### src/rtl/nand_error_monitor.sv
// nand_error_monitor
//   Watches the registered output of a NAND stage under test, compares it
//   against a locally delayed golden NAND of the same operands, and counts
//   mismatches over a fixed window of WINDOW compared samples. Each finished
//   window is offered on a valid/ready result port. Accepting a result adds it
//   to a saturating running total.
//
// Ports
//   clk            clock, all state on rising edge
//   reset_n        asynchronous active-low reset
//   start_i        request a measurement (accepted only in IDLE)
//   x_i, y_i       operands, also driven to the gate under test
//   dut_z_i        registered output of the gate under test
//   busy_o         high in PRIME, COUNT and REPORT
//   result_valid_o result available, held until accepted
//   result_ready_i consumer accepts result when high with result_valid_o
//   err_count_o    mismatches in the last completed window
//   total_err_o    saturating sum of all accepted windows since reset
//   state_o        current FSM state (0 IDLE, 1 PRIME, 2 COUNT, 3 REPORT)
//
// Result handshake: a result transfers on a rising edge where result_valid_o
// and result_ready_i are both high. While result_ready_i is low,
// result_valid_o and err_count_o hold steady; result_valid_o never drops
// without a transfer except on reset.
module nand_error_monitor #(
  parameter int WINDOW       = 100,
  parameter int COUNT_WIDTH  = 7,
  parameter int TOTAL_WIDTH  = 16,
  parameter int GOLDEN_DELAY = 1
) (
  input  logic                   clk,
  input  logic                   reset_n,
  input  logic                   start_i,
  input  logic                   x_i,
  input  logic                   y_i,
  input  logic                   dut_z_i,
  output logic                   busy_o,
  output logic                   result_valid_o,
  input  logic                   result_ready_i,
  output logic [COUNT_WIDTH-1:0] err_count_o,
  output logic [TOTAL_WIDTH-1:0] total_err_o,
  output logic [1:0]             state_o
);

  generate
    if (WINDOW < 1) begin : g_bad_window
      $error("nand_error_monitor: WINDOW must be >= 1");
    end
    if (GOLDEN_DELAY < 1) begin : g_bad_delay
      $error("nand_error_monitor: GOLDEN_DELAY must be >= 1");
    end
    if (((64'd1 << COUNT_WIDTH) - 64'd1) < 64'(WINDOW)) begin : g_bad_count_width
      $error("nand_error_monitor: COUNT_WIDTH too small for WINDOW");
    end
  endgenerate

  typedef enum logic [1:0] {
    S_IDLE   = 2'd0,
    S_PRIME  = 2'd1,
    S_COUNT  = 2'd2,
    S_REPORT = 2'd3
  } state_t;

  // One counter serves both the PRIME duration and the sample count.
  localparam int CNT_MAX = (WINDOW > GOLDEN_DELAY) ? WINDOW : GOLDEN_DELAY;
  localparam int CNT_W   = $clog2(CNT_MAX + 1);
  localparam logic [CNT_W-1:0] PRIME_LAST  = CNT_W'(GOLDEN_DELAY - 1);
  localparam logic [CNT_W-1:0] SAMPLE_LAST = CNT_W'(WINDOW - 1);
  localparam int SUM_W = ((TOTAL_WIDTH > COUNT_WIDTH) ? TOTAL_WIDTH : COUNT_WIDTH) + 1;
  localparam logic [TOTAL_WIDTH-1:0] TOTAL_MAX = '1;

  state_t                  state_q, state_d;
  logic [CNT_W-1:0]        cnt_q;
  logic [COUNT_WIDTH-1:0]  work_err_q;
  logic [GOLDEN_DELAY-1:0] gline_q;

  logic                    mismatch;
  logic                    last_prime;
  logic                    last_sample;
  logic                    handshake;
  logic [COUNT_WIDTH-1:0]  work_err_inc;
  logic [SUM_W-1:0]        total_sum;
  logic [TOTAL_WIDTH-1:0]  total_next;

  // Golden line runs in every state so it is always aligned with the gate
  // register; it resets to 0 like the gate register does.
  always_ff @(posedge clk or negedge reset_n) begin
    if (!reset_n) begin
      gline_q <= '0;
    end else begin
      gline_q[0] <= ~(x_i & y_i);
      for (int i = 1; i < GOLDEN_DELAY; i++) begin
        gline_q[i] <= gline_q[i-1];
      end
    end
  end

  assign mismatch     = dut_z_i ^ gline_q[GOLDEN_DELAY-1];
  assign last_prime   = (state_q == S_PRIME) && (cnt_q == PRIME_LAST);
  assign last_sample  = (state_q == S_COUNT) && (cnt_q == SAMPLE_LAST);
  assign handshake    = (state_q == S_REPORT) && result_ready_i;
  assign work_err_inc = work_err_q + COUNT_WIDTH'(mismatch);

  always_comb begin
    total_sum  = SUM_W'(total_err_o) + SUM_W'(err_count_o);
    total_next = (total_sum > SUM_W'(TOTAL_MAX)) ? TOTAL_MAX
                                                 : total_sum[TOTAL_WIDTH-1:0];
  end

  // FSM state register
  always_ff @(posedge clk or negedge reset_n) begin
    if (!reset_n) begin
      state_q <= S_IDLE;
    end else begin
      state_q <= state_d;
    end
  end

  // FSM next state
  always_comb begin
    state_d = state_q;
    case (state_q)
      S_IDLE:   if (start_i)     state_d = S_PRIME;
      S_PRIME:  if (last_prime)  state_d = S_COUNT;
      S_COUNT:  if (last_sample) state_d = S_REPORT;
      S_REPORT: if (handshake)   state_d = S_IDLE;
      default:                   state_d = S_IDLE;
    endcase
  end

  // FSM outputs
  always_comb begin
    busy_o         = (state_q != S_IDLE);
    result_valid_o = (state_q == S_REPORT);
    state_o        = state_q;
  end

  // Counters and result registers. err_count_o is only written on REPORT
  // entry so a window in progress is never visible.
  always_ff @(posedge clk or negedge reset_n) begin
    if (!reset_n) begin
      cnt_q       <= '0;
      work_err_q  <= '0;
      err_count_o <= '0;
      total_err_o <= '0;
    end else begin
      case (state_q)
        S_IDLE: begin
          if (start_i) begin
            cnt_q      <= '0;
            work_err_q <= '0;
          end
        end
        S_PRIME: begin
          cnt_q <= last_prime ? '0 : cnt_q + CNT_W'(1);
        end
        S_COUNT: begin
          cnt_q      <= cnt_q + CNT_W'(1);
          work_err_q <= work_err_inc;
          if (last_sample) begin
            err_count_o <= work_err_inc;
          end
        end
        S_REPORT: begin
          if (result_ready_i) begin
            total_err_o <= total_next;
          end
        end
        default: ;
      endcase
    end
  end

endmodule

### config.mk
export PLATFORM = ihp-sg13g2
export DESIGN_NAME = nand_error_monitor
export DESIGN_NICKNAME = d
export VERILOG_FILES = /design/src/rtl/nand_error_monitor.sv
export SDC_FILE = /design/constraint.sdc
export NUM_CORES = 1
export LEC_CHECK = 0
export BUFFER_PORTS_ARGS = -buffer_cell sg13g2_buf_2
export CORE_MARGIN = 20
export CORE_UTILIZATION = 50
export DETAILED_ROUTE_END_ITERATION = 8
export PLACE_DENSITY = 0.74
export RECOVER_POWER = 25
export SYNTH_ARGS = -nofsm -noshare
export SYNTH_HDL_FRONTEND = slang
export SYNTH_SLANG_ARGS = --single-unit
### constraint.sdc
create_clock -name clk -period 1.63 [get_ports clk]
set_input_delay 0.0815 -clock clk [delete_from_list [all_inputs] [get_ports clk]]
set_output_delay 0.0815 -clock clk [all_outputs]
set_load 0.01 [all_outputs]
---- After elaboration in Yosys (flattened, before gate mapping) ----
Index checks and enable logic that the tools add are counted.
cells by class
  magnitude comparators ................... 1
  muxes and demuxes ....................... 10
  reduce and logical (&&, ||, !) cells .... 13
  bitwise gates (word level) .............. 3
  $add $sub $neg .......................... 3
  equal/unequal tests ..................... 8
operator list
  kind                                                    count
  case mux 7 bit (3 select lines)                         1
  adder 16 x 7 -> 17 bit                                  1
  > comparator 17 x 16 -> 1 bit (second input constant)   1
  2-to-1 mux 16 bit                                       1
  2-to-1 mux 7 bit                                        2
  case mux 7 bit (2 select lines)                         1
  2-to-1 mux 2 bit                                        4
  case mux 2 bit (4 select lines)                         1
  AND reduction 2 bit                                     4
  adder 7 x 1 -> 7 bit                                    1
  adder 7 x 1 -> 7 bit (second input constant)            1
  equality test 7 bit (second input constant)             1
  logical NOT 7 bit                                       1
  inequality test 2 bit (second input constant)           3
  equality test 2 bit (second input constant)             2
  AND reduction 4 bit                                     1
  nonzero test 2 bit                                      2
  logical AND 1 bit                                       3
  nonzero test 3 bit                                      1
  equality test 2 x 1 -> 1 bit (second input constant)    1
  logical NOT 2 bit                                       1
  inequality test 2 x 1 -> 1 bit (second input constant)  1
  bitwise AND 1 bit                                       1
  inverter 1 bit                                          1
  XOR 1 bit                                               1
storage, ports and cells
  logic and storage cells ................. 44
  register bits ........................... 40
  output and inout bits ................... 27

---- Logic depth before layout (Yosys ltp) ----
Gate-level depths: netlist of run 1.
  depth in word-level cells ............... 4
  gate-level depth with buffers ........... 7
  mapped depth without buffers ............ 6

---- Worst setup path after synthesis of run 1 ----
No wires, ideal clock.
  kind .................................... register -> register
  start point ............................. register err_count_o[1]
  end point ............................... register total_err_o[12]
  setup slack ............................. 0.279 ns
  cell stages (with the launch flop) ...... 7
  setup time .............................. 0.118 ns
  arrival time ............................ 1.232 ns
  buffers on the path ..................... 0
  period minus slack after synthesis ...... 1.351 ns
  data required time ...................... 1.512 ns
  cell sequence ........................... dfrbpq_1 > a22oi_1 > o21ai_1 > a221oi_1 > nor4_2 > nand3_1 > mux2_1
on the way
  cells in the longest elaborated chain, start to end .. 3
RTL lines
  what                           line  RTL
  from (decl)                    40    output logic [COUNT_WIDTH-1:0] err_count_o,
  from (signal assigned)         161   err_count_o <= work_err_inc;
  adder 16 x 7 -> 17 bit *       105   total_sum = SUM_W'(total_err_o) + SUM_W'(err_count_o);
  > comparator 17 x 16 -> 1 bit  106   total_next = (total_sum > SUM_W'(TOTAL_MAX)) ? TOTAL_MAX
  2-to-1 mux 16 bit *            106
  to (signal assigned)           166   total_err_o <= total_next;
  to (decl)                      41    output logic [TOTAL_WIDTH-1:0] total_err_o,
Every way passes the cells marked *; elsewhere a longest branch is shown, timed or not.
A chain may end at the register's enable or synchronous reset.

---- Worst setup path in the final report of run 1 ----
  start point ............................. register err_count_o[1]
  end point ............................... register total_err_o[13]
The elaborated chain is that of the path after synthesis.

==> flow_metrics.tcl, run 1 <==
set metrics [dict create \
    hpwl_um 5600 \
    postCtsHoldBufs 2 \
    grt_max_degree 9 \
    synth_area_leaders "dfrbpq_1 44%, mux2_1 5.7%, nor2_1 4.6%" \
    cts_setup_buffers 0 \
    multi_input_area_um2 2260 \
    rsz0062_at_grt "no" \
    syn-cell-area_um2 4420 \
    slowest_delay_ns 0.27 \
    setup_viol 0 \
    buffer_ports.inserted 33 \
    floorplan.initialDensity_pct 52.1 \
    status "finished, final reports clean" \
    hold_viol 0 \
    grt_pass1_wl_um 12000 \
    drv_slew 0 \
    num_io_pins 34 \
    die_h_um 134 \
    drtPass1Iterations 4 \
    drive_gt1_share_pct 16.0 \
    dpl_cell_area_um2 4780 \
    regArea_um2 1960 \
    worst_clock_skew_ns 0.00654 \
    routabilityCongestion 0.453 \
    drtIter0Drc 117 \
    area_growth_pct 11.7 \
    period_needed_ns 1.45 \
    core_area_um2 8490 \
    row_count 24 \
    die_w_um 134 \
    synth_top_area_cell "dfrbpq_1" \
    cts-resized-gates 0 \
    p_int_uw 2380 \
    hold_class "in2reg" \
    ir_drop_mv 6.18 \
    worst_path_max_delay_cell "dfrbpq_1" \
    vias 2089 \
    p_per_area_nw_per_um2 690 \
    maxCapViolations 0 \
    globalRouteOverflowTotal 0 \
    critical_path_buf_inv_count 1 \
    tightest_slew_ns 0.332 \
    switchingPower_uw 1030 \
    power_uw 3410 \
    ys_ff_latch 40 \
    synth_top_area_share_pct 44.3 \
    switching_share_pct 30.1 \
    drv_fanout 0 \
    synth_nets 291 \
    p_leak_uw 0.240 \
    arrival_ns 1.56 \
    path_max_fanout 8 \
    synthCells 284 \
    htreeDepth 3 \
    critPathRequiredTime_ns 1.75 \
    grt_pass1_vias 2022 \
    drc 0 \
    ant_nets 0 \
    cts_tree "done" \
    seq_power_share_pct 55.7 \
    antenna_cells 0 \
    routedWlPerCell_um 21.6 \
    slew_headroom_pct 86.7 \
    via_per_inst 6.18 \
    clock-sinks 40 \
    post-route-worst-setup-slack_ns 0.183 \
    clockBufferDepth 2 \
    final_area_um2 4940 \
    setup_tns_ns 0 \
    num-fill-cells 481 \
    grt_antenna_before_repair 0 \
    cp-end-kind "flop" \
    finalCritPeriodShare_pct 88.8 \
    cts_buffers 9 \
    cts.clk_slew.worst_paths_ns 0.04 \
    die_area_um2 18000 \
    avgSynthCellArea_um2 15.6 \
    seq_area_frac_synth_pct 44.3 \
    cts_root_buf "buf_4" \
    wl_um 7310 \
    crit_chain "a22oi_1 > o21ai_1 > a221oi_1 > nor4_2 > buf_1 > nand4_1 > nor2b_1" \
    crit_type "reg2reg" \
    grt_use_total_pct 5.92 \
    clock_latency_ns 0.23 \
    fmax_mhz 691 \
    well_tap_count 0 \
    yosysWarnings 1 \
    crit_path_start_kind "flop" \
    pwr-share-comb_pct 31.9 \
    worst_path_dominant_cell_family "compound AO/OA/AOI/OAI gates" \
    synth.distinct_cells 32 \
    pre_cts_ws_ns 0.184 \
    p_clk_share_pct 12.4 \
    nets 347 \
]
[per-layer routing]
| layer | wire [µm] | vias up | global-route usage (%) | part of all wire, % |
|---|---|---|---|---|
| Metal1 | - | 1148 | - | - |
| Metal2 | 4050 | 911 | 15.9 | 55 |
| Metal3 | 3130 | 30 | 8.71 | 43 |
| Metal4 | 123 | 0 | 0 | 1.7 |
| Metal5 | 0 | - | 0 | 0 |
[synthesized netlist by cell type]
cell type  number
nor3_1         11
mux2_1         14
mux2_2          1
nor4_1          1
nor2_1         28
or2_1           1
inv_1          19
nor4_2          1
nand2b_1        3
inv_4           1
and3_1          7
nand4_1         5
nor3_2          1
nand2_1        20
a21oi_1        18
nor2b_1         4
dfrbpq_1       40
o21ai_1        21
inv_2           1
and2_1         11
or3_2           1
a21o_1          7
buf_8           1
nor2_2          3
a221oi_1       12
a22oi_1        14
xnor2_1         3
or3_1           2
xor2_1         10
nand3_1        11
or2_2           4
buf_1           8
[metrics by stage]
stage               std cells  hold slack [ns]  util, %
floorplan                 284            0.146        -
global placement          327            0.205     56.3
detailed placement        327            0.206     56.3
CTS                       338           0.0484     58.2
global route              338           0.0872     58.2
finish                    338           0.0914     58.2
[state kept, by name, summed over array words and instances, names as in the netlist]
| register | count |
|---|---|
| total_err_o | 16 |
| work_err_q | 7 |
| cnt_q | 7 |
| state_o | 2 |
| gline_q | 1 |
| err_count_o | 7 |
[final timing paths]
| check | startpoint | endpoint | slack (ns) | cells past startpoint |
|---|---|---|---|---|
| setup / recovery | err_count_o[1] | total_err_o[13] | 0.18 | 7 |
| hold / removal | result_ready_i | state_o[0] | 0.09 | 4 |
| setup reg to reg | err_count_o[1] | total_err_o[13] | 0.18 | 7 |
| hold reg to reg | total_err_o[11] | total_err_o[11] | 0.32 | 2 |
| max in group asynchronous | reset_n | total_err_o[12] | 1.01 | 3 |
| min in group asynchronous | reset_n | gline_q | 0.10 | 1 |
[cell type report]
cell class | instances | area share [%]
Clock buffer | 9 | 2.64
Inverter | 21 | 2.46
Multi-Input combinational cell | 214 | 45.8
Sequential cell | 40 | 39.7
Timing Repair Buffer | 54 | 9.47
[layout by cell type (no fill, tap or decap), drive strengths merged, types with 7 or more instances in the layout]
master	instances
and3	7
o21ai	21
a21oi	18
a21o	7
nor3	12
a22oi	14
dfrbpq	40
nand2	20
xor2	10
a221oi	12
nand3	11
buf	61
mux2	15
and2	11
inv	21
nor2	31
[worst register-to-register path: cells and delay by family (launching register included)]
family | cells | stage delay (ns)
AO/OA/AOI/OAI | 3 | 0.45
AND/OR/NAND/NOR | 3 | 0.44
flip-flops | 1 | 0.27
buffers and inverters | 1 | 0.19
[kinds of logic after synthesis]
logic type,Yosys count,synth area share (%)
AOI/OAI and AO/OA,72,17.4
xor gates and xnor gates,13,4.27
buffers and inverters,30,4.59
DFF,40,44.3
muxes,15,6.19
and+or+nand+nor,114,23.3
[power groups by stage]
stage	sequential, µW	clock [µW]	combinational [µW]
3_3_place_gp	1910	0	1070
6_report	1900	423	1090
5_1_grt	1930	462	1240
4_1_cts	1900	432	1100
2_1_floorplan	1880	0	805
3_5_place_dp	1910	0	1090
Power figures use the tool's default switching activity.
==> inputs of run 2 (changes only) <==
--- a/config.mk
+++ b/config.mk
@@ -6,6 +6,7 @@
 export NUM_CORES = 1
 export LEC_CHECK = 0
 export BUFFER_PORTS_ARGS = -buffer_cell sg13g2_buf_2
+export CORE_ASPECT_RATIO = 1.1
 export CORE_MARGIN = 20
 export CORE_UTILIZATION = 50
 export DETAILED_ROUTE_END_ITERATION = 8
==> flow_metrics.tcl, run 2 (synthesis gave the netlist of run 1 again) <==
set metrics [dict create \
    status "finished, final reports clean" \
    die_w_um 130 \
    hold_slack_ns 0.111 \
    hpwl_um 5770 \
    cts_tree "done" \
    arrival_ns 1.59 \
    final_cell_mix "40 x dfrbpq_1, 32 x buf_2, 28 x nor2_1" \
    floorplan.initialDensity_pct 52.4 \
    worst_clock_skew_ns 0.00684 \
    crit_type "reg2reg" \
    drtIter0Drc 131 \
    final_common_cell "dfrbpq_1" \
    well_tap_count 0 \
    finalCritPeriodShare_pct 90.8 \
    nets 347 \
    grt_max_degree 9 \
    grt_pass1_vias 2019 \
    wl_um 7640 \
    cts_root_buf "buf_4" \
    grt_use_total_pct 5.96 \
    p_per_area_nw_per_um2 695 \
    clock_latency_ns 0.23 \
    drc 0 \
    power_uw 3430 \
    r2r-end "total_err_o[12]" \
    cts_buffers 9 \
    grt_antenna_before_repair 0 \
    row_count 25 \
    antenna_cells 0 \
    hold_class "in2async" \
    rsz0062_at_grt "no" \
    drv_fanout 0 \
    num_io_pins 34 \
    ant_nets 0 \
    slew_headroom_pct 85.2 \
    startpoint "err_count_o[1]" \
    clockBufferDepth 2 \
    clock-sinks 40 \
    vias 2152 \
    cts.clk_slew.worst_paths_ns 0.04 \
    drtPass1Iterations 4 \
    tightest_slew_ns 0.372 \
    drv_slew 0 \
    crit_chain "a22oi_1 > o21ai_1 > a221oi_1 > nor4_2 > nand3_1 > mux2_1" \
    die_area_um2 18000 \
    period_needed_ns 1.48 \
    routedWlPerCell_um 22.6 \
    p_leak_uw 0.241 \
    die_h_um 139 \
    core_area_um2 8440 \
    drive_gt1_share_pct 16.0 \
    area_growth_pct 11.7 \
    slowest_delay_ns 0.33 \
    dpl_cell_area_um2 4780 \
    fmax_mhz 676 \
    hold_viol 0 \
    setup_viol 0 \
    path_max_fanout 8 \
    critPathRequiredTime_ns 1.74 \
    worstRegToRegCells 6 \
    buffer_ports.inserted 33 \
    maxCapViolations 0 \
    final_area_um2 4940 \
    largest_reg_flops 16 \
    cp-end-kind "flop" \
    worst_path_max_delay_cell "nor4_2" \
    htreeDepth 3 \
    r2r_start "err_count_o[1]" \
    crit_path_start_kind "flop" \
    cts_setup_buffers 0 \
    routabilityCongestion 0.499 \
    r2r_slack_ns 0.15 \
    globalRouteOverflowTotal 0 \
    grt_pass1_wl_um 12300 \
    regMostFlops "total_err_o" \
    ir_drop_mv 3.80 \
    via_per_inst 6.37 \
    setup_tns_ns 0 \
]
## run 2: cell counts in the layout (fill, tap and decap cells not counted)
Identical to the previous run, type by type.
## run 2: how the worst max path moves through the flow
stage,endpoint,slack (ns),cells past startpoint
final,total_err_o[12],0.15,6
after global routing,total_err_o[12],0.03,6
after CTS,total_err_o[12],0.16,6
after detailed placement,total_err_o[12],0.18,6
after global placement,total_err_o[12],0.22,6
after floorplan,total_err_o[12],0.28,6
## run 2: power by group
group          internal [µW]  total (µW)  switching [µW]
Clock                    202         419             217
Sequential              1670        1890             218
Combinational            516        1130             610
## run 2: worst max-delay path: cells and delay by family, from the launching register on
family / cells / cell delay (ns)
simple gates: 2 / 0.49
flops: 1 / 0.26
mux: 1 / 0.15
compound gates: 3 / 0.46
## run 2: per-layer routing
layer,vias up,wire [µm],global-route usage [%]
Metal4,2,81,0
Metal2,971,4370,16.7
Metal5,-,16,0
Metal1,1151,-,-
Metal3,28,3180,8.35
## run 2: cell type report
| class | instances | area [µm²] |
|---|---|---|
| multi-input combinational | 214 | 2260 |
| sequential | 40 | 1960 |
| inverter | 21 | 122 |
| fill | 475 | 3500 |
| clock buffer | 9 | 131 |
| timing repair buffer | 54 | 468 |
## run 2: per-stage QoR
stage / setup slack [ns] / utilization, % / instances
after CTS: 0.157 / 58.6 / 338
after global placement: 0.216 / 56.7 / 327
after global routing: 0.0281 / 58.6 / 338
after detailed placement: 0.180 / 56.7 / 327
after floorplan: 0.279 / - / 284
final: 0.150 / 58.6 / 338
## run 2: timing repair
item / CTS / global route
resized for setup: 0 / 0
hold buffers: 2 / 0
hold endpoints to repair: 1 / 0
==> inputs of run 3 (changes only) <==
--- a/config.mk
+++ b/config.mk
@@ -5,12 +5,13 @@
 export SDC_FILE = /design/constraint.sdc
 export NUM_CORES = 1
 export LEC_CHECK = 0
+export ABC_AREA = 1
 export BUFFER_PORTS_ARGS = -buffer_cell sg13g2_buf_2
-export CORE_ASPECT_RATIO = 1.1
+export CORE_ASPECT_RATIO = 0.7
 export CORE_MARGIN = 20
 export CORE_UTILIZATION = 50
 export DETAILED_ROUTE_END_ITERATION = 8
-export PLACE_DENSITY = 0.74
+export PLACE_DENSITY = 0.75
 export RECOVER_POWER = 25
 export SYNTH_ARGS = -nofsm -noshare
 export SYNTH_HDL_FRONTEND = slang
==> flow_metrics.tcl, run 3 <==
set metrics [dict create \
    critPathRequiredTime_ns 1.75 \
    synth_area_leaders "dfrbpq_1 51%, nand2_1 8.5%, nor2_1 6.2%" \
    avgSynthCellArea_um2 14.7 \
    area_growth_pct 14.8 \
    yosys_most_used_dff "dfrbpq_1" \
    nets 330 \
    rsz0062_at_grt "no" \
    min_from "result_ready_i" \
    drive_gt1_share_pct 15.6 \
    switchingPower_uw 838 \
    hold_slack_ns 0.0823 \
    p_int_uw 2140 \
    drtPass1Iterations 4 \
    syn-cell-area_um2 3860 \
    r2r_start "total_err_o[0]" \
    yosysMostFrequentCell "nand2_1" \
    die_area_um2 16400 \
    htreeDepth 3 \
    wl_um 6610 \
    status "finished, final reports clean" \
    worstRegToRegCells 13 \
    path_max_fanout 6 \
    cts.clk_slew.worst_paths_ns 0.04 \
    ir_drop_mv 7.06 \
    synth.distinct_cells 24 \
    final_common_cell "nand2_1" \
    well_tap_count 0 \
    final_area_um2 4430 \
    p_per_area_nw_per_um2 673 \
    buffer_ports.inserted 33 \
    crit_path_start_kind "flop" \
    clock_latency_ns 0.23 \
    setup_viol 0 \
    synthCells 262 \
    slew_headroom_pct 89.7 \
    grt_pass1_wl_um 10600 \
    drv_fanout 0 \
    worst_clock_skew_ns 0.00567 \
    clock-sinks 40 \
    yosysWarnings 1 \
    drc 0 \
    r2r_slack_ns 0.13 \
    grt_use_total_pct 5.86 \
    min_path_cells 4 \
    num_io_pins 34 \
    regMostFlops "total_err_o" \
    post-route-worst-setup-slack_ns 0.133 \
    power_uw 2980 \
    p_leak_uw 0.187 \
    cp-end-kind "flop" \
    maxCapViolations 0 \
    seq_area_frac_synth_pct 50.8 \
    synth_nets 269 \
    synth_commonest_cells "45 x nand2_1, 42 x inv_1, 40 x dfrbpq_1" \
    drtIter0Drc 88 \
    grt_max_degree 9 \
    antenna_cells 0 \
    crit_type "reg2reg" \
    pwr-share-comb_pct 28.9 \
    die_h_um 113 \
    cts_tree "done" \
    p_clk_share_pct 13.8 \
    seq_power_share_pct 57.3 \
    ys_ff_latch 40 \
    row_count 18 \
    grt_pass1_vias 1800 \
    fmax_mhz 668 \
    clockBufferDepth 2 \
    cts_buffers 9 \
    grt_antenna_before_repair 0 \
    routabilityCongestion 0.527 \
    dpl_cell_area_um2 4230 \
    drv_slew 0 \
    core_area_um2 7120 \
    arrival_ns 1.62 \
    ant_nets 0 \
    holdPathEnd "state_o[1]" \
    cts_root_buf "buf_4" \
    largest_reg_flops 16 \
    synth_top_area_share_pct 50.8 \
    via_per_inst 5.67 \
    routedWlPerCell_um 20.6 \
    globalRouteOverflowTotal 0 \
    synth_top_area_cell "dfrbpq_1" \
    vias 1821 \
    hold_viol 0 \
    hpwl_um 5210 \
    setup_tns_ns 0 \
    tightest_slew_ns 0.258 \
    die_w_um 145 \
    hold_class "in2reg" \
    final_cell_mix "45 x nand2_1, 42 x inv_1, 37 x dfrbpq_1" \
    period_needed_ns 1.50 \
    floorplan.initialDensity_pct 54.2 \
    pre_cts_ws_ns 0.110 \
    switching_share_pct 28.1 \
    r2r-end "total_err_o[13]" \
    finalCritPeriodShare_pct 91.9 \
]
run 3: cell count changes after synthesis, sizes merged, moves of 9 or more:
cell    before  now
a221oi      12    0
and2        11    1
inv         21   42
mux2        15    2
nand2       20   50
xnor2        3   12
run 3: per-layer routing:
metal   vias to the layer above  GRT usage, %  wire length (µm)
Metal1                      981             -                 -
Metal2                      815          14.2              3310
Metal3                       25          9.85              3220
Metal4                        0             0                85
Metal5                        -             0                 0
run 3: kinds of logic (layout without fill, tap and decap cells):
group | after synthesis | in the layout | synth area share, %
and+or+nand+nor | 116 | 116 | 24.6
buffers and inverters | 44 | 103 | 6.31
AOI/OAI and AO/OA | 41 | 41 | 10.2
DFF | 40 | 40 | 50.8
xor gates and xnor gates | 19 | 19 | 7.15
muxes | 2 | 2 | 0.941
run 3: power by group through the flow:
stage	Sequential (µW)	Combinational, µW	Clock [µW]
after floorplan	1720	549	0
after CTS	1710	863	421
after global placement	1710	841	0
final	1710	862	410
after detailed placement	1720	857	0
after global routing	1720	966	461
run 3: metrics by stage:
stage / std cells / utilization, %
2_1_floorplan: 262 / -
3_3_place_gp: 305 / 59.4
3_5_place_dp: 305 / 59.4
4_1_cts: 314 / 61.2
5_1_grt: 321 / 62.2
6_report: 321 / 62.2
run 3: cell type report:
| type | instances | area [µm²] |
|---|---|---|
| sequential | 40 | 1970 |
| timing repair buffer | 52 | 450 |
| fill | 387 | 2690 |
| multi-input combinational | 178 | 1650 |
| inverter | 42 | 229 |
| clock buffer | 9 | 131 |
run 3: timing repair:
item / CTS / global route
hold buffers: 0 / 2
endpoints found under the setup margin: 0 / 6
setup buffers: 0 / 5
hold endpoints to repair: 0 / 1
resized for setup: 0 / 3
run 3: worst max-delay path, cell delays in order, from the launching register on:
cell	delay, ns
dfrbpq_2	0.20
nand2_2	0.07
o21ai_1	0.18
nand2_2	0.09
nand3_1	0.06
nand3_1	0.11
nand2_2	0.07
nand2_2	0.07
nand2_2	0.07
nand3_1	0.13
nor2b_2	0.14
nand3_1	0.10
nand2_1	0.05
nand2_1	0.04
run 3: how the worst max path moves through the flow:
stage / from / end / slack (ns)
2_1_floorplan: total_err_o[0] / total_err_o[13] / 0.28
3_5_place_dp: total_err_o[0] / total_err_o[13] / 0.11
3_3_place_gp: total_err_o[0] / total_err_o[13] / 0.20
6_report: total_err_o[0] / total_err_o[13] / 0.13
4_1_cts: total_err_o[0] / total_err_o[13] / 0.09
5_1_grt: total_err_o[0] / total_err_o[13] / 0.01
